Note: the PDK is modified. The flow below ran on ASAP7 with modified .lib files, in which the cells' delays, pin capacitances and power were randomly rescaled. The results are therefore not those of the original ASAP7. The other PDK files (.lef, .gds, wire RC) are unchanged.

`src/rtl/aes_job_scheduler.sv`:
```
// ---------------------------------------------------------------------------
// aes_job_scheduler
// Shares one byte-serial AES engine between two clients. A round-robin
// arbiter picks a client, the key and plaintext are streamed MSB byte first
// onto the engine cmd/din port, encryption is started, and 16 ciphertext
// bytes are gathered and returned to the winner. A job aborts with an error
// if the ciphertext does not complete within TIMEOUT cycles of the start.
//
// Ports
//   clk, rst_              clock, asynchronous active-low reset
//   req_valid/req_ready    per-client request handshake (2 bits each)
//   req_key0/1, req_pt0/1  client key and plaintext, sampled at accept
//   rsp_valid              per-client one-cycle response pulse
//   rsp_err                1 = job aborted by timeout
//   rsp_data               128-bit ciphertext (0 on timeout)
//   busy                   scheduler is not idle
//   eng_din/eng_cmd        byte and command to the engine
//   eng_ready              engine can take a command this cycle
//   eng_dout/eng_data_ok   ciphertext byte stream from the engine
// ---------------------------------------------------------------------------
module aes_job_scheduler #(
  parameter int unsigned TIMEOUT = 1024,
  parameter int unsigned TO_W    = 11
) (
  input  logic         clk,
  input  logic         rst_,
  input  logic [1:0]   req_valid,
  output logic [1:0]   req_ready,
  input  logic [127:0] req_key0,
  input  logic [127:0] req_key1,
  input  logic [127:0] req_pt0,
  input  logic [127:0] req_pt1,
  output logic [1:0]   rsp_valid,
  output logic         rsp_err,
  output logic [127:0] rsp_data,
  output logic         busy,
  output logic [7:0]   eng_din,
  output logic [1:0]   eng_cmd,
  input  logic         eng_ready,
  input  logic [7:0]   eng_dout,
  input  logic         eng_data_ok
);

  localparam int unsigned BLK_W  = 128;
  localparam int unsigned BYTE_W = 8;
  localparam int unsigned CNT_W  = 4;

  localparam logic [1:0] CMD_NOP   = 2'b00;
  localparam logic [1:0] CMD_KEY   = 2'b01;
  localparam logic [1:0] CMD_PT    = 2'b10;
  localparam logic [1:0] CMD_START = 2'b11;

  // Abort decision is taken one cycle early so that rsp_valid is seen
  // exactly TIMEOUT cycles after the start command.
  localparam logic [TO_W-1:0] TO_LAST = TO_W'(TIMEOUT - 2);

  typedef enum logic [2:0] {
    ST_IDLE     = 3'd0,
    ST_LOAD_KEY = 3'd1,
    ST_LOAD_PT  = 3'd2,
    ST_START    = 3'd3,
    ST_WAIT_OUT = 3'd4,
    ST_RESP     = 3'd5
  } state_e;

  state_e             state_q,     state_d;
  logic               ptr_q,       ptr_d;
  logic               gnt_q,       gnt_d;
  logic [BLK_W-1:0]   key_q,       key_d;
  logic [BLK_W-1:0]   pt_q,        pt_d;
  logic [BLK_W-1:0]   res_q,       res_d;
  logic [CNT_W-1:0]   cnt_q,       cnt_d;
  logic [TO_W-1:0]    to_q,        to_d;
  logic [1:0]         rsp_valid_q, rsp_valid_d;
  logic               rsp_err_q,   rsp_err_d;
  logic [BLK_W-1:0]   rsp_data_q,  rsp_data_d;
  logic               pick_c;

  // Next-state, datapath and engine command decode
  always_comb begin
    state_d     = state_q;
    ptr_d       = ptr_q;
    gnt_d       = gnt_q;
    key_d       = key_q;
    pt_d        = pt_q;
    res_d       = res_q;
    cnt_d       = cnt_q;
    to_d        = to_q;
    rsp_valid_d = 2'b00;
    rsp_err_d   = 1'b0;
    rsp_data_d  = '0;
    req_ready   = 2'b00;
    eng_cmd     = CMD_NOP;
    eng_din     = '0;
    // A lone requester wins outright; on contention the pointer decides.
    pick_c      = (req_valid == 2'b11) ? ptr_q : req_valid[1];

    unique case (state_q)
      ST_IDLE: begin
        if (req_valid != 2'b00) begin
          req_ready        = 2'b00;
          req_ready[pick_c] = rst_;
          gnt_d            = pick_c;
          ptr_d            = ~pick_c;
          key_d            = pick_c ? req_key1 : req_key0;
          pt_d             = pick_c ? req_pt1  : req_pt0;
          cnt_d            = '0;
          state_d          = ST_LOAD_KEY;
        end
      end

      // Key and plaintext are shifted out from the top byte.
      ST_LOAD_KEY: begin
        if (eng_ready) begin
          eng_cmd = CMD_KEY;
          eng_din = key_q[BLK_W-1 -: BYTE_W];
          key_d   = {key_q[BLK_W-BYTE_W-1:0], BYTE_W'(0)};
          cnt_d   = cnt_q + CNT_W'(1);
          if (cnt_q == CNT_W'(15)) state_d = ST_LOAD_PT;
        end
      end

      ST_LOAD_PT: begin
        if (eng_ready) begin
          eng_cmd = CMD_PT;
          eng_din = pt_q[BLK_W-1 -: BYTE_W];
          pt_d    = {pt_q[BLK_W-BYTE_W-1:0], BYTE_W'(0)};
          cnt_d   = cnt_q + CNT_W'(1);
          if (cnt_q == CNT_W'(15)) state_d = ST_START;
        end
      end

      ST_START: begin
        if (eng_ready) begin
          eng_cmd = CMD_START;
          to_d    = '0;
          cnt_d   = '0;
          state_d = ST_WAIT_OUT;
        end
      end

      // Ciphertext bytes shift in at the bottom; byte 0 ends up on top.
      // A 16th byte arriving on the abort cycle still completes the job.
      ST_WAIT_OUT: begin
        to_d = to_q + TO_W'(1);
        if (eng_data_ok) begin
          res_d = {res_q[BLK_W-BYTE_W-1:0], eng_dout};
          cnt_d = cnt_q + CNT_W'(1);
        end
        if (eng_data_ok && (cnt_q == CNT_W'(15))) begin
          rsp_valid_d = gnt_q ? 2'b10 : 2'b01;
          rsp_data_d  = res_d;
          state_d     = ST_RESP;
        end else if (to_q == TO_LAST) begin
          rsp_valid_d = gnt_q ? 2'b10 : 2'b01;
          rsp_err_d   = 1'b1;
          state_d     = ST_RESP;
        end
      end

      ST_RESP: begin
        state_d = ST_IDLE;
      end

      default: begin
        state_d = ST_IDLE;
      end
    endcase
  end

  // State and registered response outputs
  always_ff @(posedge clk or negedge rst_) begin
    if (!rst_) begin
      state_q     <= ST_IDLE;
      ptr_q       <= 1'b0;
      gnt_q       <= 1'b0;
      key_q       <= '0;
      pt_q        <= '0;
      res_q       <= '0;
      cnt_q       <= '0;
      to_q        <= '0;
      rsp_valid_q <= 2'b00;
      rsp_err_q   <= 1'b0;
      rsp_data_q  <= '0;
    end else begin
      state_q     <= state_d;
      ptr_q       <= ptr_d;
      gnt_q       <= gnt_d;
      key_q       <= key_d;
      pt_q        <= pt_d;
      res_q       <= res_d;
      cnt_q       <= cnt_d;
      to_q        <= to_d;
      rsp_valid_q <= rsp_valid_d;
      rsp_err_q   <= rsp_err_d;
      rsp_data_q  <= rsp_data_d;
    end
  end

  assign rsp_valid = rsp_valid_q;
  assign rsp_err   = rsp_err_q;
  assign rsp_data  = rsp_data_q;
  assign busy      = (state_q != ST_IDLE);

endmodule
```
`config.mk`:
```
export PLATFORM = asap7
export DESIGN_NAME = aes_job_scheduler
export DESIGN_NICKNAME = d
export VERILOG_FILES = /design/src/rtl/aes_job_scheduler.sv
export SDC_FILE = /design/constraint.sdc
export NUM_CORES = 1
export LEC_CHECK = 0
export BUFFER_PORTS_ARGS = -buffer_cell BUFx4_ASAP7_75t_R
export CORE_ASPECT_RATIO = 0.6
export CORE_UTILIZATION = 57
export CORNER = TC
export DETAILED_ROUTE_END_ITERATION = 8
export HOLD_SLACK_MARGIN = 6.0
export PLACE_DENSITY_LB_ADDON = 0.3
export SLEW_MARGIN = 5
export SYNTH_ARGS = -nofsm -noshare
export SYNTH_HDL_FRONTEND = slang
export SYNTH_SLANG_ARGS = --single-unit
export TC_NLDM_LIB_FILES = /design/modified/asap7sc7p5t_AO_RVT_TT_nldm_211120.lib /design/modified/asap7sc7p5t_INVBUF_RVT_TT_nldm_220122.lib /design/modified/asap7sc7p5t_OA_RVT_TT_nldm_211120.lib /design/modified/asap7sc7p5t_SIMPLE_RVT_TT_nldm_211120.lib /design/modified/asap7sc7p5t_SEQ_RVT_TT_nldm_220123.lib
```
`constraint.sdc`:
```
# times in ps, capacitances in fF
create_clock -name clk -period 230 [get_ports clk]
set_input_delay 46 -clock clk [delete_from_list [all_inputs] [get_ports clk]]
set_output_delay 46 -clock clk [all_outputs]
set_load 1 [all_outputs]
```
`asap7_excerpts/config.mk`:
```
# From asap7/config.mk (excerpt)
# The design's config.mk overrides what is set with ?=.
export DONT_USE_CELLS          = *x1p*_ASAP7* *xp*_ASAP7*
export DONT_USE_CELLS          += SDF* ICG*
export IO_PLACER_H             ?= M4
export IO_PLACER_V             ?= M5
export MIN_ROUTING_LAYER       ?= M2
export MIN_CLK_ROUTING_LAYER   ?= M4
export MAX_ROUTING_LAYER       ?= M7
```
`asap7_excerpts/tech.lef`:
```
# From asap7/lef/asap7_tech_1x_201209.lef (excerpt)
LAYER M2
  TYPE ROUTING ;
  DIRECTION HORIZONTAL ;
  WIDTH 0.018 ;
  PITCH 0.045 0.036 ;
END M2
LAYER M3
  TYPE ROUTING ;
  DIRECTION VERTICAL ;
  PITCH 0.036 ;
  WIDTH 0.018 ;
END M3
LAYER M4
  TYPE ROUTING ;
  DIRECTION HORIZONTAL ;
  PITCH 0.048 ;
  WIDTH 0.024 ;
END M4
LAYER M5
  TYPE ROUTING ;
  DIRECTION VERTICAL ;
  PITCH 0.048 ;
  WIDTH 0.024 ;
END M5
LAYER M6
  TYPE ROUTING ;
  DIRECTION HORIZONTAL ;
  PITCH 0.064 ;
  WIDTH 0.032 ;
END M6
LAYER M7
  TYPE ROUTING ;
  DIRECTION VERTICAL ;
  PITCH 0.064 ;
  WIDTH 0.032 ;
  TYPE ROUTING ;
  DIRECTION VERTICAL ;
END M7
# From asap7/lef/asap7sc7p5t_28_R_1x_220121a.lef (excerpt)
SITE asap7sc7p5t
  CLASS CORE ;
  SIZE 0.054 BY 0.270 ;
END asap7sc7p5t
```
`asap7_excerpts/setRC.tcl`:
```
# From asap7/setRC.tcl (excerpt)
# kohm/um and fF/um, for estimates until the routed wires are extracted.
set_layer_rc -layer M2 -resistance 4.62311E-02 -capacitance 1.84542E-01
set_layer_rc -layer M3 -resistance 3.63251E-02 -capacitance 1.53955E-01
set_layer_rc -layer M4 -resistance 2.03083E-02 -capacitance 1.89434E-01
set_layer_rc -layer M5 -resistance 1.93005E-02 -capacitance 1.71593E-01
set_layer_rc -layer M6 -resistance 1.18619E-02 -capacitance 1.76146E-01
set_layer_rc -layer M7 -resistance 1.25311E-02 -capacitance 1.47030E-01
set_wire_rc -signal -resistance 3.23151E-02 -capacitance 1.73323E-01
set_wire_rc -clock -resistance 5.13971E-02 -capacitance 1.44549E-01
```
`asap7_excerpts/modified/cells.lib`:
```
/* modified .lib (not the original values) */
/* An excerpt, not the whole library; the values are the modified ones that the flow read. It holds,
   for a selection of cell families, the type with the most instances after synthesis (run 1). Some
   cells of the worst setup path after synthesis (run 1) are included. Delay tables are given for
   some arcs of that path, cut to the rows and columns near its slews and loads. Of an arc's
   conditions, only those that set its delay on the path are kept. Further tables are examples, with
   their first few index points only. Units and nominal conditions, the same in each file, are given
   once. Other cells, attributes and tables are omitted. */
/* /design/modified/asap7sc7p5t_AO_RVT_TT_nldm_211120.lib (modified) */
library (asap7sc7p5t_AO_RVT_TT_nldm_211120) {
  delay_model : table_lookup;
  capacitive_load_unit (1,ff);
  leakage_power_unit : "1pW";
  time_unit : "1ps";
  voltage_unit : "1V";
  input_threshold_pct_fall : 50;
  input_threshold_pct_rise : 50;
  nom_voltage : 0.7;
  output_threshold_pct_fall : 50;
  output_threshold_pct_rise : 50;
  slew_lower_threshold_pct_fall : 10;
  slew_lower_threshold_pct_rise : 10;
  slew_upper_threshold_pct_fall : 90;
  slew_upper_threshold_pct_rise : 90;
  lu_table_template (delay_template_7x7_x1) {
    variable_1 : input_net_transition;
    variable_2 : total_output_net_capacitance;
  }
  power_lut_template (power_template_7x7_x1) {
    variable_1 : input_transition_time;
    variable_2 : total_output_net_capacitance;
  }
  cell (AO221x1_ASAP7_75t_R) {
    area : 0.1458;
    leakage_power () {
      value : 211.247;
    }
    pin (Y) {
      direction : output;
      function : "(A1 * A2) + (B1 * B2) + (C)";
      internal_power () {
        related_pin : "C";
        when : "(!A1 * !A2 * !B1 * !B2)";
        rise_power (power_template_7x7_x1) {
          index_1 ("5, 10");
          index_2 ("0.72, 1.44");
          values ( \
            "0.0782293, 0.0813747", \
            "0.0763497, 0.0793602" \
          );
        }
      }
    }
    pin (A1) {
      direction : input;
      capacitance : 0.47191;
    }
    pin (A2) {
      direction : input;
      capacitance : 0.437606;
    }
    pin (B1) {
      direction : input;
      capacitance : 0.517836;
    }
    pin (B2) {
      direction : input;
      capacitance : 0.484954;
    }
    pin (C) {
      direction : input;
      capacitance : 0.481658;
    }
  }
  cell (AO31x2_ASAP7_75t_R) {
    area : 0.23328;
    pin (Y) {
      direction : output;
      function : "(A1 * A2 * A3) + (B)";
      timing () {
        related_pin : "B";
        timing_sense : positive_unate;
        timing_type : combinational;
        when : "(A1 * A2 * !A3)";
        cell_rise (delay_template_7x7_x1) {
          index_1 ("5, 10, 20");
          index_2 ("1.44, 2.88");
          values ( \
            "20.1, 23.6396", \
            "21.4731, 24.9198", \
            "24.3227, 27.8032" \
          );
        }
      }
    }
    pin (A1) {
      direction : input;
      capacitance : 1.10756;
    }
    pin (A2) {
      direction : input;
      capacitance : 1.03094;
    }
    pin (A3) {
      direction : input;
      capacitance : 1.02065;
    }
    pin (B) {
      direction : input;
      capacitance : 0.911775;
    }
  }
}
/* /design/modified/asap7sc7p5t_INVBUF_RVT_TT_nldm_220122.lib (modified) */
library (asap7sc7p5t_INVBUF_RVT_TT_nldm_211120) {
  lu_table_template (delay_template_7x7_x1) {
    variable_1 : input_net_transition;
    variable_2 : total_output_net_capacitance;
  }
  cell (BUFx2_ASAP7_75t_R) {
    area : 0.0729;
    leakage_power () {
      value : 226.467;
    }
    pin (Y) {
      direction : output;
      function : "A";
      timing () {
        related_pin : "A";
        timing_sense : positive_unate;
        timing_type : combinational;
        cell_rise (delay_template_7x7_x1) {
          index_1 ("10, 20, 40");
          index_2 ("5.76, 11.52");
          values ( \
            "15.3257, 21.5397", \
            "17.029, 23.2415", \
            "20.0464, 26.2855" \
          );
        }
      }
    }
    pin (A) {
      direction : input;
      capacitance : 0.678534;
    }
  }
  cell (INVx1_ASAP7_75t_R) {
    area : 0.04374;
    leakage_power () {
      value : 55.2515;
    }
    pin (Y) {
      direction : output;
      function : "!A";
      timing () {
        related_pin : "A";
        timing_sense : negative_unate;
        timing_type : combinational;
        cell_rise (delay_template_7x7_x1) {
          index_1 ("5, 10, 20");
          index_2 ("0.72, 1.44");
          values ( \
            "3.93708, 5.60951", \
            "4.95864, 6.62106", \
            "6.60812, 8.7031" \
          );
        }
      }
    }
    pin (A) {
      direction : input;
      capacitance : 0.564134;
    }
  }
}
/* /design/modified/asap7sc7p5t_OA_RVT_TT_nldm_211120.lib (modified) */
library (asap7sc7p5t_OA_RVT_TT_nldm_211120) {
  lu_table_template (delay_template_7x7_x1) {
    variable_1 : input_net_transition;
    variable_2 : total_output_net_capacitance;
  }
  power_lut_template (power_template_7x7_x1) {
    variable_1 : input_transition_time;
    variable_2 : total_output_net_capacitance;
  }
  cell (OA21x2_ASAP7_75t_R) {
    area : 0.10206;
    leakage_power () {
      value : 295.185;
    }
    pin (Y) {
      direction : output;
      function : "(A1 * B) + (A2 * B)";
      timing () {
        related_pin : "A1";
        timing_sense : positive_unate;
        timing_type : combinational;
        cell_rise (delay_template_7x7_x1) {
          index_1 ("5, 10, 20");
          index_2 ("1.44, 2.88, 5.76");
          values ( \
            "11.7795, 13.8391, 17.4138", \
            "12.6289, 14.6871, 18.2573", \
            "14.4776, 16.5045, 20.081" \
          );
        }
      }
      internal_power () {
        related_pin : "B";
        when : "(!A1 * A2)";
        rise_power (power_template_7x7_x1) {
          index_1 ("5, 10");
          index_2 ("1.44, 2.88, 5.76");
          values ( \
            "0.156185, 0.163733, 0.17139", \
            "0.152855, 0.160175, 0.168029" \
          );
        }
      }
    }
    pin (A1) {
      direction : input;
      capacitance : 0.621246;
    }
    pin (A2) {
      direction : input;
      capacitance : 0.655078;
    }
    pin (B) {
      direction : input;
      capacitance : 0.641372;
    }
  }
}
/* /design/modified/asap7sc7p5t_SIMPLE_RVT_TT_nldm_211120.lib (modified) */
library (asap7sc7p5t_SIMPLE_RVT_TT_nldm_211120) {
  lu_table_template (delay_template_7x7_x1) {
    variable_1 : input_net_transition;
    variable_2 : total_output_net_capacitance;
  }
  cell (AND3x1_ASAP7_75t_R) {
    area : 0.08748;
    leakage_power () {
      value : 123.935;
    }
    pin (Y) {
      direction : output;
      function : "(A * B * C)";
      timing () {
        related_pin : "B";
        timing_sense : positive_unate;
        timing_type : combinational;
        cell_rise (delay_template_7x7_x1) {
          index_1 ("10, 20, 40");
          index_2 ("0.72, 1.44, 2.88");
          values ( \
            "16.6291, 19.209, 23.6613", \
            "18.1897, 20.7549, 25.2009", \
            "20.8765, 23.5296, 28.0434" \
          );
        }
      }
    }
    pin (A) {
      direction : input;
      capacitance : 0.666423;
    }
    pin (B) {
      direction : input;
      capacitance : 0.624907;
    }
    pin (C) {
      direction : input;
      capacitance : 0.624088;
    }
  }
  cell (NAND2x1_ASAP7_75t_R) {
    area : 0.08748;
    leakage_power () {
      value : 87.5861;
    }
    pin (Y) {
      direction : output;
      function : "(!A) + (!B)";
      timing () {
        related_pin : "B";
        timing_sense : negative_unate;
        timing_type : combinational;
        cell_rise (delay_template_7x7_x1) {
          index_1 ("40, 80");
          index_2 ("1.44, 2.88");
          values ( \
            "17.7847, 23.6101", \
            "24.2502, 32.1419" \
          );
        }
      }
    }
    pin (A) {
      direction : input;
      capacitance : 0.910968;
    }
    pin (B) {
      direction : input;
      capacitance : 0.911105;
    }
  }
  cell (NOR2x1_ASAP7_75t_R) {
    area : 0.08748;
    leakage_power () {
      value : 149.354;
    }
    pin (Y) {
      direction : output;
      function : "(!A * !B)";
      timing () {
        related_pin : "A";
        timing_sense : negative_unate;
        timing_type : combinational;
        cell_rise (delay_template_7x7_x1) {
          index_1 ("5, 10, 20");
          index_2 ("0.72, 1.44, 2.88");
          values ( \
            "6.64724, 8.65669, 12.6153", \
            "7.72415, 9.74946, 13.7287", \
            "9.43397, 11.6876, 15.6882" \
          );
        }
      }
    }
    pin (A) {
      direction : input;
      capacitance : 0.941278;
    }
    pin (B) {
      direction : input;
      capacitance : 0.956149;
    }
  }
  cell (OR3x1_ASAP7_75t_R) {
    area : 0.08748;
    leakage_power () {
      value : 157.071;
    }
    pin (Y) {
      direction : output;
      function : "(A) + (B) + (C)";
      timing () {
        related_pin : "C";
        timing_sense : positive_unate;
        timing_type : combinational;
        cell_rise (delay_template_7x7_x1) {
          index_1 ("20, 40, 80");
          index_2 ("1.44, 2.88, 5.76");
          values ( \
            "18.0259, 22.7833, 32.095", \
            "21.6975, 26.4899, 35.8217", \
            "26.619, 31.3242, 40.8071" \
          );
        }
      }
    }
    pin (A) {
      direction : input;
      capacitance : 0.579679;
    }
    pin (B) {
      direction : input;
      capacitance : 0.542001;
    }
    pin (C) {
      direction : input;
      capacitance : 0.542281;
    }
  }
  cell (TIEHIx1_ASAP7_75t_R) {
    area : 0.04374;
    leakage_power () {
      value : 0.885601;
    }
    pin (H) {
      direction : output;
      function : "1";
    }
  }
  cell (XOR2x2_ASAP7_75t_R) {
    area : 0.16038;
    leakage_power () {
      value : 447.482;
    }
    pin (Y) {
      direction : output;
      function : "(A * !B) + (!A * B)";
      timing () {
        related_pin : "A";
        timing_sense : positive_unate;
        timing_type : combinational;
        when : "!B";
        cell_rise (delay_template_7x7_x1) {
          index_1 ("5, 10");
          index_2 ("1.44, 2.88, 5.76");
          values ( \
            "13.4384, 15.7175, 19.6235", \
            "14.1422, 16.4197, 20.3257" \
          );
        }
      }
    }
    pin (A) {
      direction : input;
      capacitance : 1.16025;
    }
    pin (B) {
      direction : input;
      capacitance : 1.22476;
    }
  }
}
/* /design/modified/asap7sc7p5t_SEQ_RVT_TT_nldm_220123.lib (modified) */
library (asap7sc7p5t_SEQ_RVT_TT_nldm_220123) {
  lu_table_template (delay_template_7x7) {
    variable_1 : input_net_transition;
    variable_2 : total_output_net_capacitance;
  }
  power_lut_template (passive_power_template_7x1) {
    variable_1 : input_transition_time;
  }
  cell (DFFASRHQNx1_ASAP7_75t_R) {
    area : 0.37908;
    leakage_power () {
      value : 435.718;
    }
    pin (QN) {
      direction : output;
      function : "IQN";
      timing () {
        related_pin : "CLK";
        timing_sense : non_unate;
        timing_type : rising_edge;
        cell_fall (delay_template_7x7) {
          index_1 ("5, 10");
          index_2 ("5.76, 11.52");
          values ( \
            "61.2904, 77.7176", \
            "62.6046, 79.0354" \
          );
        }
      }
    }
    pin (CLK) {
      direction : input;
      capacitance : 0.620285;
      internal_power () {
        when : "(!D * !RESETN * !SETN * !QN)";
        rise_power (passive_power_template_7x1) {
          index_1 ("5, 10");
          values ( \
            "0.213611, 0.211286" \
          );
        }
      }
    }
    pin (D) {
      direction : input;
      capacitance : 0.75265;
    }
    pin (RESETN) {
      direction : input;
      capacitance : 0.991319;
    }
    pin (SETN) {
      direction : input;
      capacitance : 1.44646;
    }
    ff (IQN,IQNN) {
      clear : "!SETN";
      clocked_on : "CLK";
      next_state : "!D";
      preset : "!RESETN";
    }
  }
}
```
(results with the modified .lib)
# The excerpt's cells in the synthesized netlist (run 1)

Cells by type:

| cell             | count | area of all instances (um2) |
|---|---|---|
| DFFASRHQNx1      | 527   | 199.775 |
| INVx1            | 395   | 17.277 |
| BUFx2            | 302   | 22.016 |
| OA21x2           | 271   | 27.658 |
| AND3x1           | 271   | 23.707 |
| AO221x1          | 241   | 35.138 |
| AO31x2           | 240   | 55.987 |
| NAND2x1          | 138   | 12.072 |
| OR3x1            | 127   | 11.110 |
| NOR2x1           | 126   | 11.022 |
| XOR2x2           | 1     | 0.160 |
| TIEHIx1          | 1     | 0.044 |
| other types (19) | 339   | 35.561 |
| total            | 2979  | 451.528 |

# Cell delays on the worst setup path before layout (run 1)

Ideal clock, no wire load.

Kind: reg-to-reg
Launch clock arrival: 0.0 ps

Arc by arc:

| cell        | pins      | transitions  | input slew (ps) | load (fF) | cell delay (ps) | output arrival (ps) |
|---|---|---|---|---|---|---|
| DFFASRHQNx1 | CLK -> QN | rise -> fall | 0.0             | 5.94      | 60.5            | 60.5 |
| NAND2x1     | B -> Y    | fall -> rise | 43.8            | 2.57      | 23.1            | 83.6 |
| OR3x1       | C -> Y    | rise -> rise | 26.5            | 1.59      | 19.7            | 103.3 |
| BUFx2       | A -> Y    | rise -> rise | 14.3            | 6.91      | 17.3            | 120.6 |
| BUFx3       | A -> Y    | rise -> rise | 18.3            | 6.46      | 14.8            | 135.4 |
| BUFx2       | A -> Y    | rise -> rise | 12.5            | 6.25      | 16.3            | 151.7 |
| AND3x1      | B -> Y    | rise -> rise | 16.8            | 0.91      | 18.4            | 170.0 |
| AO31x2      | B -> Y    | rise -> rise | 10.0            | 0.75      | 19.8            | 189.9 |

Arrival: 189.9 ps
Required time: 215.6 ps
Setup slack: 25.8 ps

(results with the modified .lib)
==> results of run 1 <==
## power by group through the flow
stage / logic [uW] / clock network, uW / registers (uW)
5_1_grt: 5330 / 1810 / 3060
2_1_floorplan: 4230 / 0 / 2970
3_5_place_dp: 5020 / 0 / 3040
3_3_place_gp: 4950 / 0 / 3050
4_1_cts: 5060 / 1740 / 3030
6_report: 5130 / 1740 / 3030
## area by class of cell
class | instances | area share [%]
tie cells | 527 | 4.14
multi-input cells | 1745 | 38.1
inverters | 397 | 3.13
clock buffers | 28 | 1.42
flip-flops and latches | 527 | 35.9
clock inverters | 16 | 0.584
repair buffers | 836 | 15.7
well taps | 201 | 1.05
## repair_timing
item,CTS,global route
resized for setup,17,9
pin swaps,8,22
setup buffers,14,7
cloned,1,0
setup endpoints to repair,12,139
hold buffers,23,3
endpoints found under the hold margin,71,3
## critical path: cells and delay by family, from the launching register on
family          cells  cell delay, ps
compound gates      1               9
simple gates        1              38
flops               1              47
buf+inv             5              52
## metal layers
layer | up-vias | routed length [um]
M1 | 12000 | -
M2 | 18300 | 3860
M3 | 3354 | 5270
M4 | 612 | 1890
M5 | 2 | 792
M6 | 0 | 1
M7 | - | 0
## registers in the layout (all words and copies together) (netlist names)
signal / cells
gnt_q: 1
rsp_data: 128
state_q: 3
rsp_valid: 2
pt_q: 128
cnt_q: 4
to_q: 11
res_q: 120
ptr_q: 1
rsp_err: 1
key_q: 128
## worst paths after layout
| path | endpoint | slack [ps] | cells past startpoint |
|---|---|---|---|
| min in group asynchronous | key_q[20]$_DFFE_PN0P_ | 21 | 3 |
| max reg2reg | key_q[125]$_DFFE_PN0P_ | -14 | 7 |
| min | res_q[7]$_DFFE_PN0P_ | 10 | 3 |
| min reg2reg | rsp_data[127]$_DFF_PN0_ | 38 | 1 |
| max | eng_din[5] | -23 | 7 |
| max in group asynchronous | res_q[41]$_DFFE_PN0P_ | 82 | 4 |
## kinds of logic (layout without fill, tap and decap cells)
kind of cell | after synthesis | in the layout | share of synthesized area (%)
AO/OA/AOI/OAI | 943 | 943 | 31.3
XOR/XNOR | 1 | 1 | 0.0355
buffers and inverters | 706 | 1277 | 8.86
flip-flops | 527 | 527 | 44.2
other | 1 | 527 | 0.00969
AND/OR/NAND/NOR | 801 | 801 | 15.6
## cells in the mapped netlist (4+ instances only)
library cell | instances | area [um^2]
AO21x1 | 29 | 2.54
AO221x1 | 241 | 35.1
OA21x2 | 271 | 27.7
AND2x2 | 124 | 10.8
AOI21x1 | 122 | 14.2
INVx1 | 395 | 17.3
BUFx2 | 302 | 22.0
BUFx3 | 7 | 0.612
OR4x1 | 6 | 0.612
OAI22x1 | 19 | 2.77
NAND2x1 | 138 | 12.1
AO31x2 | 240 | 56.0
AOI211x1 | 4 | 0.700
OAI21x1 | 5 | 0.583
DFFASRHQNx1 | 527 | 200
OR3x1 | 127 | 11.1
NOR2x1 | 126 | 11.0
OA211x2 | 9 | 1.05
AND3x1 | 271 | 23.7
## metrics by stage
step / area, um^2 / std cells / setup WS (ps)
2_1_floorplan: 475 / 3505 / 25.8
3_3_place_gp: 541 / 4188 / 18.5
3_5_place_dp: 541 / 4188 / 17.2
4_1_cts: 556 / 4268 / -23.2
5_1_grt: 557 / 4277 / -30.4
6_report: 557 / 4277 / -22.8
==> qor.csv, run 1 <==
metric,value,unit
status,"finished, violations left",
violations,setup timing,
cp_cell_sequence,BUFx3 > INVx3 > OR4x1 > BUFx8 > BUFx12f > OAI22x1 > BUFx4f,
crit_required,184,ps
worstReg2RegStart,state_q[2]$_DFFE_PN0P_,
synth_seq_cells,527,
gr-usage-m2,36.8,%
cts_root_buf,BUFx8,
ys_seq_area_share,44.2,%
ir_worst_vdd,13.2,mV
gp_congestion,0.594,
fin_nets,4584,
clkSlewWorstSetupHoldPaths,19,ps
post_drt_wl_per_cell,2.76,um
cts_made_buffers,24,
grt_max_degree,124,
final_common_cell,BUFx4,
hold_start,eng_dout[7],
cap_violations,0,
crit_type,reg2out,
max_freq,3960,MHz
netlist_area,452,um^2
portBuffers,669,
seqPwrFrac,30.7,%
cellPowerDensity,17800,nW/um^2
grtUsagem4,5.49,%
p_int,5300,uW
synthFlopType,DFFASRHQNx1,
avgSynthCellArea,0.152,um^2
rows,80,
overflow,0,
drtIter0Drc,1612,
final_layout_size_suffix_gt1_share,37.7,%
num_vias,34300,
grt_pass1_vias,29900,
switchingPower,4590,uW
p_clk_share,17.6,%
finClkSkew,8.12,ps
clock-sinks,527,
final_cell_mix,"658 x BUFx4, 527 x DFFASRHQNx1, 527 x TIEHIx1, 394 x INVx1, 271 x OA21x2",
endpoint_kind,primary output,
hold_slack,9.67,ps
htree_levels,1,
grt_pass1_wl,17.3,mm
netlist-cell-type-count,31,
die_w,38.3,um
slew_headroom,15.0,%
final_max_slew_viol_count,0,
syn2layout_area_growth,23.3,%
ant_nets,0,
power.leakage,0.678,uW
cts_tree,done,
setup-tns-final,-579,ps
worst-slew-pin-transition,272,ps
worst_ep_arrival_time,207,ps
finalSetupViolations,76,
core-area,784,um^2
diodes,0,
vias_per_cell,8.01,
m3_usage,27.1,%
cp-start-kind,flip-flop,
finalWorstSetupSlack,-22.8,ps
track_usage,14.9,%
post-route-drc-count,0,
syn_inst,2979,
multi_input_area,212,um^2
power,9900,uW
die_h,23.8,um
hpwl,8.66,mm
crit_path_top_delay_cell,DFFASRHQNx1,
hold_viol_final,0,
rsz0062_at_grt,true,
sw_frac_of_total,46.4,%
final-seq-area,200,um^2
clk_path_buf_depth,3,
ios,670,
dr.pass1.iters,7,
crit_start,state_q[0]$_DFFE_PN0P_,
min_path_type,in2reg,
clk_latency,57,ps
start_util,57.6,%
routed_wl,11.8,mm
post-route-period-util,110,%
die_area,912,um^2
fill_cells,3860,
async_reset_ff_share,100,%
cp_max_fo,5,
yosysWarnings,1,
final_core_util,71.0,%
cpPeakStageDelay,47,ps
pwr-share-comb,51.8,%
fin_crit,253,ps
top_usage_layer,M2,
(Power assumes the default switching activity.)
==> run 2, diff against run 1 <==
SKIP_LAST_GASP = 1   (was default)
(results with the modified .lib)
==> qor.csv, run 2 (same netlist as run 1, synthesis figures left out) <==
metric,value,unit
status,"finished, violations left",
violations,setup timing,
crit_type,reg2out,
final-seq-area,200,um^2
die_h,23.8,um
crit_required,184,ps
die_w,38.3,um
routed_wl,11.8,mm
stdcell_area,557,um^2
cpPeakStageDelay,47,ps
min_path_type,in2reg,
cp_max_fo,5,
cap_violations,0,
post_drt_wl_per_cell,2.77,um
post-route-period-util,111,%
rows,80,
final_layout_size_suffix_gt1_share,37.7,%
gp_congestion,0.594,
worst_ep_arrival_time,208,ps
power,9900,uW
final_max_slew_viol_count,0,
die_area,912,um^2
cts_made_buffers,24,
core-area,784,um^2
fin_crit,254,ps
htree_levels,1,
start_util,57.6,%
finClkSkew,8.46,ps
cp-start-kind,flip-flop,
cts_root_buf,BUFx8,
final_core_util,71.0,%
clkSlewWorstSetupHoldPaths,15,ps
worst-slew-pin-transition,268,ps
final_cell_mix,"660 x BUFx4, 527 x DFFASRHQNx1, 527 x TIEHIx1, 394 x INVx1, 271 x OA21x2",
grt_pass1_wl,17.3,mm
syn2layout_area_growth,23.3,%
ant_nets,0,
diodes,0,
grt_pass1_vias,29900,
wl_m2,3.89,mm
routed-wl-m4,1.89,mm
grt_max_degree,124,
final_common_cell,BUFx4,
power.leakage,0.677,uW
finalSetupViolations,60,
post-route-drc-count,0,
overflow,0,
slew_headroom,16.3,%
max_freq,3930,MHz
postPlaceCellArea,541,um^2
cp_cell_sequence,BUFx3 > INVx3 > OR4x1 > BUFx8 > BUFx12f > OAI22x1 > BUFx4f,
ir_worst_vdd,13.2,mV
dp.cells,4188,
cts_tree,done,
clk_path_buf_depth,3,
dr.pass1.iters,5,
track_usage,14.9,%
drtIter0Drc,1585,
cellPowerDensity,17800,nW/um^2
wl_m3,5.27,mm
fill_cells,3858,
hpwl,8.66,mm
fin_nets,4584,
finalNonFillerCells,4277,
crit_path_top_delay_cell,DFFASRHQNx1,
finalWorstSetupSlack,-24.3,ps
ios,670,
hold_viol_final,0,
rsz0062_at_grt,true,
endpoint_kind,primary output,
num_vias,34400,
portBuffers,669,
clk_latency,57,ps
multi_input_area,212,um^2
vias_per_cell,8.03,
clock-sinks,527,
==> run 2: cell count changes in the layout (fill, tap and decap cells not counted) <==
cell,delta
AND3x2,-1
BUFx6f,-1
BUFx4,+2
AND3x1,+1
BUFx4f,-1
==> run 2: what timing repair did <==
item	4_1_cts	5_1_grt
gates resized for setup	17	5
hold buffers	23	3
cloned	1	0
endpoints found under the setup margin	12	139
setup buffers	14	7
endpoints found under the hold margin	71	3
pin swaps	8	19
==> run 2: report_power, final <==
group          leakage (uW)  internal, uW  switching, uW  total (uW)
clock network        0.0231           556           1180        1740
registers             0.134          2590            444        3030
logic                 0.520          2150           2970        5120
==> run 2: final cells by class <==
type	count	share of cell area [%]
tie	527	4.14
clock inverter	16	0.584
clock buffer	28	1.42
timing repair buffer	836	15.7
sequential	527	35.9
tap	201	1.05
inverter	397	3.13
multi-input combinational	1745	38.1
==> run 2: final timing paths <==
path	from	end	slack [ps]	depth (start not counted)
worst max-delay path	state_q[0]$_DFFE_PN0P_	eng_din[5]	-24	7
worst min-delay path	eng_dout[6]	res_q[6]$_DFFE_PN0P_	12	3
worst max register to register	state_q[2]$_DFFE_PN0P_	key_q[125]$_DFFE_PN0P_	-7	7
worst min register to register	res_q[119]$_DFFE_PN0P_	rsp_data[127]$_DFF_PN0_	38	1
max in group asynchronous	rst_	res_q[41]$_DFFE_PN0P_	77	4
min in group asynchronous	rst_	key_q[8]$_DFFE_PN0P_	21	3
==> run 2: layer usage <==
layer | share of wire [%] | global-route usage (%) | vias to the layer above
M1 | - | - | 12000
M2 | 33 | 36.8 | 18400
M3 | 45 | 27.1 | 3360
M4 | 16 | 5.49 | 609
M5 | 6.6 | 4.91 | 0
M6 | 0 | 0 | 0
M7 | 0 | 0 | -
==> run 2: stage by stage <==
step	hold slack [ps]	setup TNS, ps	worst slack [ps]
final	12.0	-353	-24.3
after CTS	6.32	-181	-23.2
after global placement	42.1	0	18.5
after floorplan	29.9	0	25.8
after global routing	7.45	-286	-30.4
after detailed placement	41.8	0	17.2
==> run 2: critical path: cells and delay by family (launching register included) <==
| family | cells | cell delay (ps) |
|---|---|---|
| buf+inv | 5 | 52 |
| compound gates | 1 | 9 |
| simple gates | 1 | 38 |
| flops | 1 | 47 |
==> run 3, diff against run 2 <==
CORE_UTILIZATION = 58   (was 57)
CTS_BUF_LIST = BUFx8_ASAP7_75t_R   (was default)
(results with the modified .lib)
==> qor.csv, run 3 (same netlist as run 1, synthesis figures left out) <==
metric,value,unit
start_util,58.9,%
dr.pass1.iters,5,
core-area,767,um^2
ant_nets,0,
dp.cells,4178,
seqPwrFrac,30.7,%
rows,79,
rsz0062_at_grt,true,
final_layout_size_suffix_gt1_share,37.7,%
switchingPower,4560,uW
clk_path_buf_depth,3,
sw_frac_of_total,46.0,%
finalWorstSetupSlack,-68.8,ps
r2r-end,key_q[127]$_DFFE_PN0P_,
fin_nets,4598,
htree_levels,2,
final_common_cell,BUFx4,
die_w,38.0,um
pwr-share-comb,51.5,%
cts_tree,done,
power,9920,uW
grt_pass1_wl,17.3,mm
post-route-drc-count,0,
post_drt_wl_per_cell,2.75,um
hpwl,8.56,mm
clk_latency,51,ps
portBuffers,669,
cts_made_buffers,54,
finalSetupViolations,147,
status,"finished, violations left",
min_path_type,in2async,
hold_slack,11.4,ps
p_clk_share,17.9,%
cp_max_fo,121,
slew_headroom,-9.18,%
reg2reg_depth,5,
grt_pass1_vias,30200,
wl_m3,5.32,mm
wl_m2,3.64,mm
vias_per_cell,8.06,
hold_viol_final,0,
diodes,0,
overflow,0,
violations,"slew limit, setup timing",
cellPowerDensity,17800,nW/um^2
gp_congestion,0.595,
grt_max_degree,124,
crit_type,reg2reg,
die_h,23.6,um
routed_wl,11.8,mm
clkSlewWorstSetupHoldPaths,13,ps
post-route-period-util,130,%
track_usage,15.2,%
endpoint_kind,flip-flop,
syn2layout_area_growth,23.2,%
final_max_slew_viol_count,78,
worst_ep_arrival_time,334,ps
worst-slew-pin-transition,349,ps
routed-wl-m4,2.02,mm
ios,670,
p_int,5350,uW
fin_crit,299,ps
finalNonFillerCells,4307,
power.leakage,0.676,uW
num_vias,34700,
crit_required,265,ps
postPlaceCellArea,539,um^2
die_area,898,um^2
worstReg2RegStart,state_q[2]$_DFFE_PN0P_,
max_freq,3350,MHz
stdcell_area,556,um^2
ir_worst_vdd,10.8,mV
clock-sinks,527,
final_cell_mix,"659 x BUFx4, 527 x DFFASRHQNx1, 527 x TIEHIx1, 416 x INVx1, 271 x OA21x2",
reg2reg_slack,-69,ps
drtIter0Drc,1542,
cap_violations,0,
cp-start-kind,flip-flop,
finClkSkew,5.28,ps
cts_root_buf,BUFx8,
[run 3: cell types whose count changed in the layout (fill, tap and decap cells not counted), moves of 2 or more]
| cell | delta |
|---|---|
| INVx2 | +8 |
| BUFx16f | -22 |
| BUFx6f | -7 |
| BUFx10 | -3 |
| NAND2x2 | +2 |
| BUFx3 | +10 |
| NAND2x1 | -2 |
| CKINVDCx5p33 | -4 |
| BUFx8 | +49 |
| INVx1 | +22 |
| BUFx2 | -17 |
[run 3: repair_timing]
item,4_1_cts,5_1_grt
setup buffers,16,8
gates resized for setup,20,14
hold endpoints to repair,16,0
gates cloned,2,0
hold buffers,10,0
pin swaps,8,19
setup endpoints to repair,11,84
[run 3: how the worst max path moves through the flow]
stage          depth (start not counted)                     end                   start
2_1_floorplan                          7  key_q[100]$_DFFE_PN0P_  state_q[1]$_DFFE_PN0P_
3_3_place_gp                           5   key_q[33]$_DFFE_PN0P_  state_q[2]$_DFFE_PN0P_
3_5_place_dp                           7    pt_q[80]$_DFFE_PN0P_               eng_ready
4_1_cts                                6              eng_din[2]  state_q[0]$_DFFE_PN0P_
5_1_grt                                7              eng_din[2]  state_q[0]$_DFFE_PN0P_
6_report                               5  key_q[127]$_DFFE_PN0P_  state_q[2]$_DFFE_PN0P_
[run 3: layout make-up]
cell class / instances / area [um^2]
clock buffers: 54 / 9.45
clock inverters: 39 / 2.67
fillers: 3691 / 211
inverters: 397 / 17.4
multi-input cells: 1745 / 212
flip-flops and latches: 527 / 200
well taps: 198 / 5.77
tie cells: 527 / 23.1
repair buffers: 820 / 85.9
[run 3: critical path, stage by stage (launching register included)]
cell         delay [ps]
DFFASRHQNx1          50
BUFx3                13
AND2x4               14
BUFx10               13
AO221x1              68
AO31x2               21
[run 3: power by group through the flow]
stage               Sequential [uW]  Clock, uW  Combinational, uW
floorplan                      2970          0               4230
global placement               3050          0               4880
detailed placement             3040          0               4960
CTS                            3030       1770               5010
global route                   3070       1860               5300
finish                         3040       1770               5100
[run 3: per-stage QoR]
step                TNS (ps)  setup slack, ps  utilization [%]
finish                 -6806            -68.8             72.5
global route            -169            -18.8             72.5
CTS                    -94.9            -12.5             72.3
detailed placement         0             8.60             70.3
global placement           0             9.99             70.3
floorplan                  0             25.8                -
[run 3: routing by layer]
metal	share of wire, %	vias to the layer above	GRT usage [%]
M7	0.042	-	0
M6	0	2	0
M5	7.1	6	5.87
M4	17	689	6.20
M3	45	3551	27.7
M2	31	18400	36.0
M1	-	12100	-
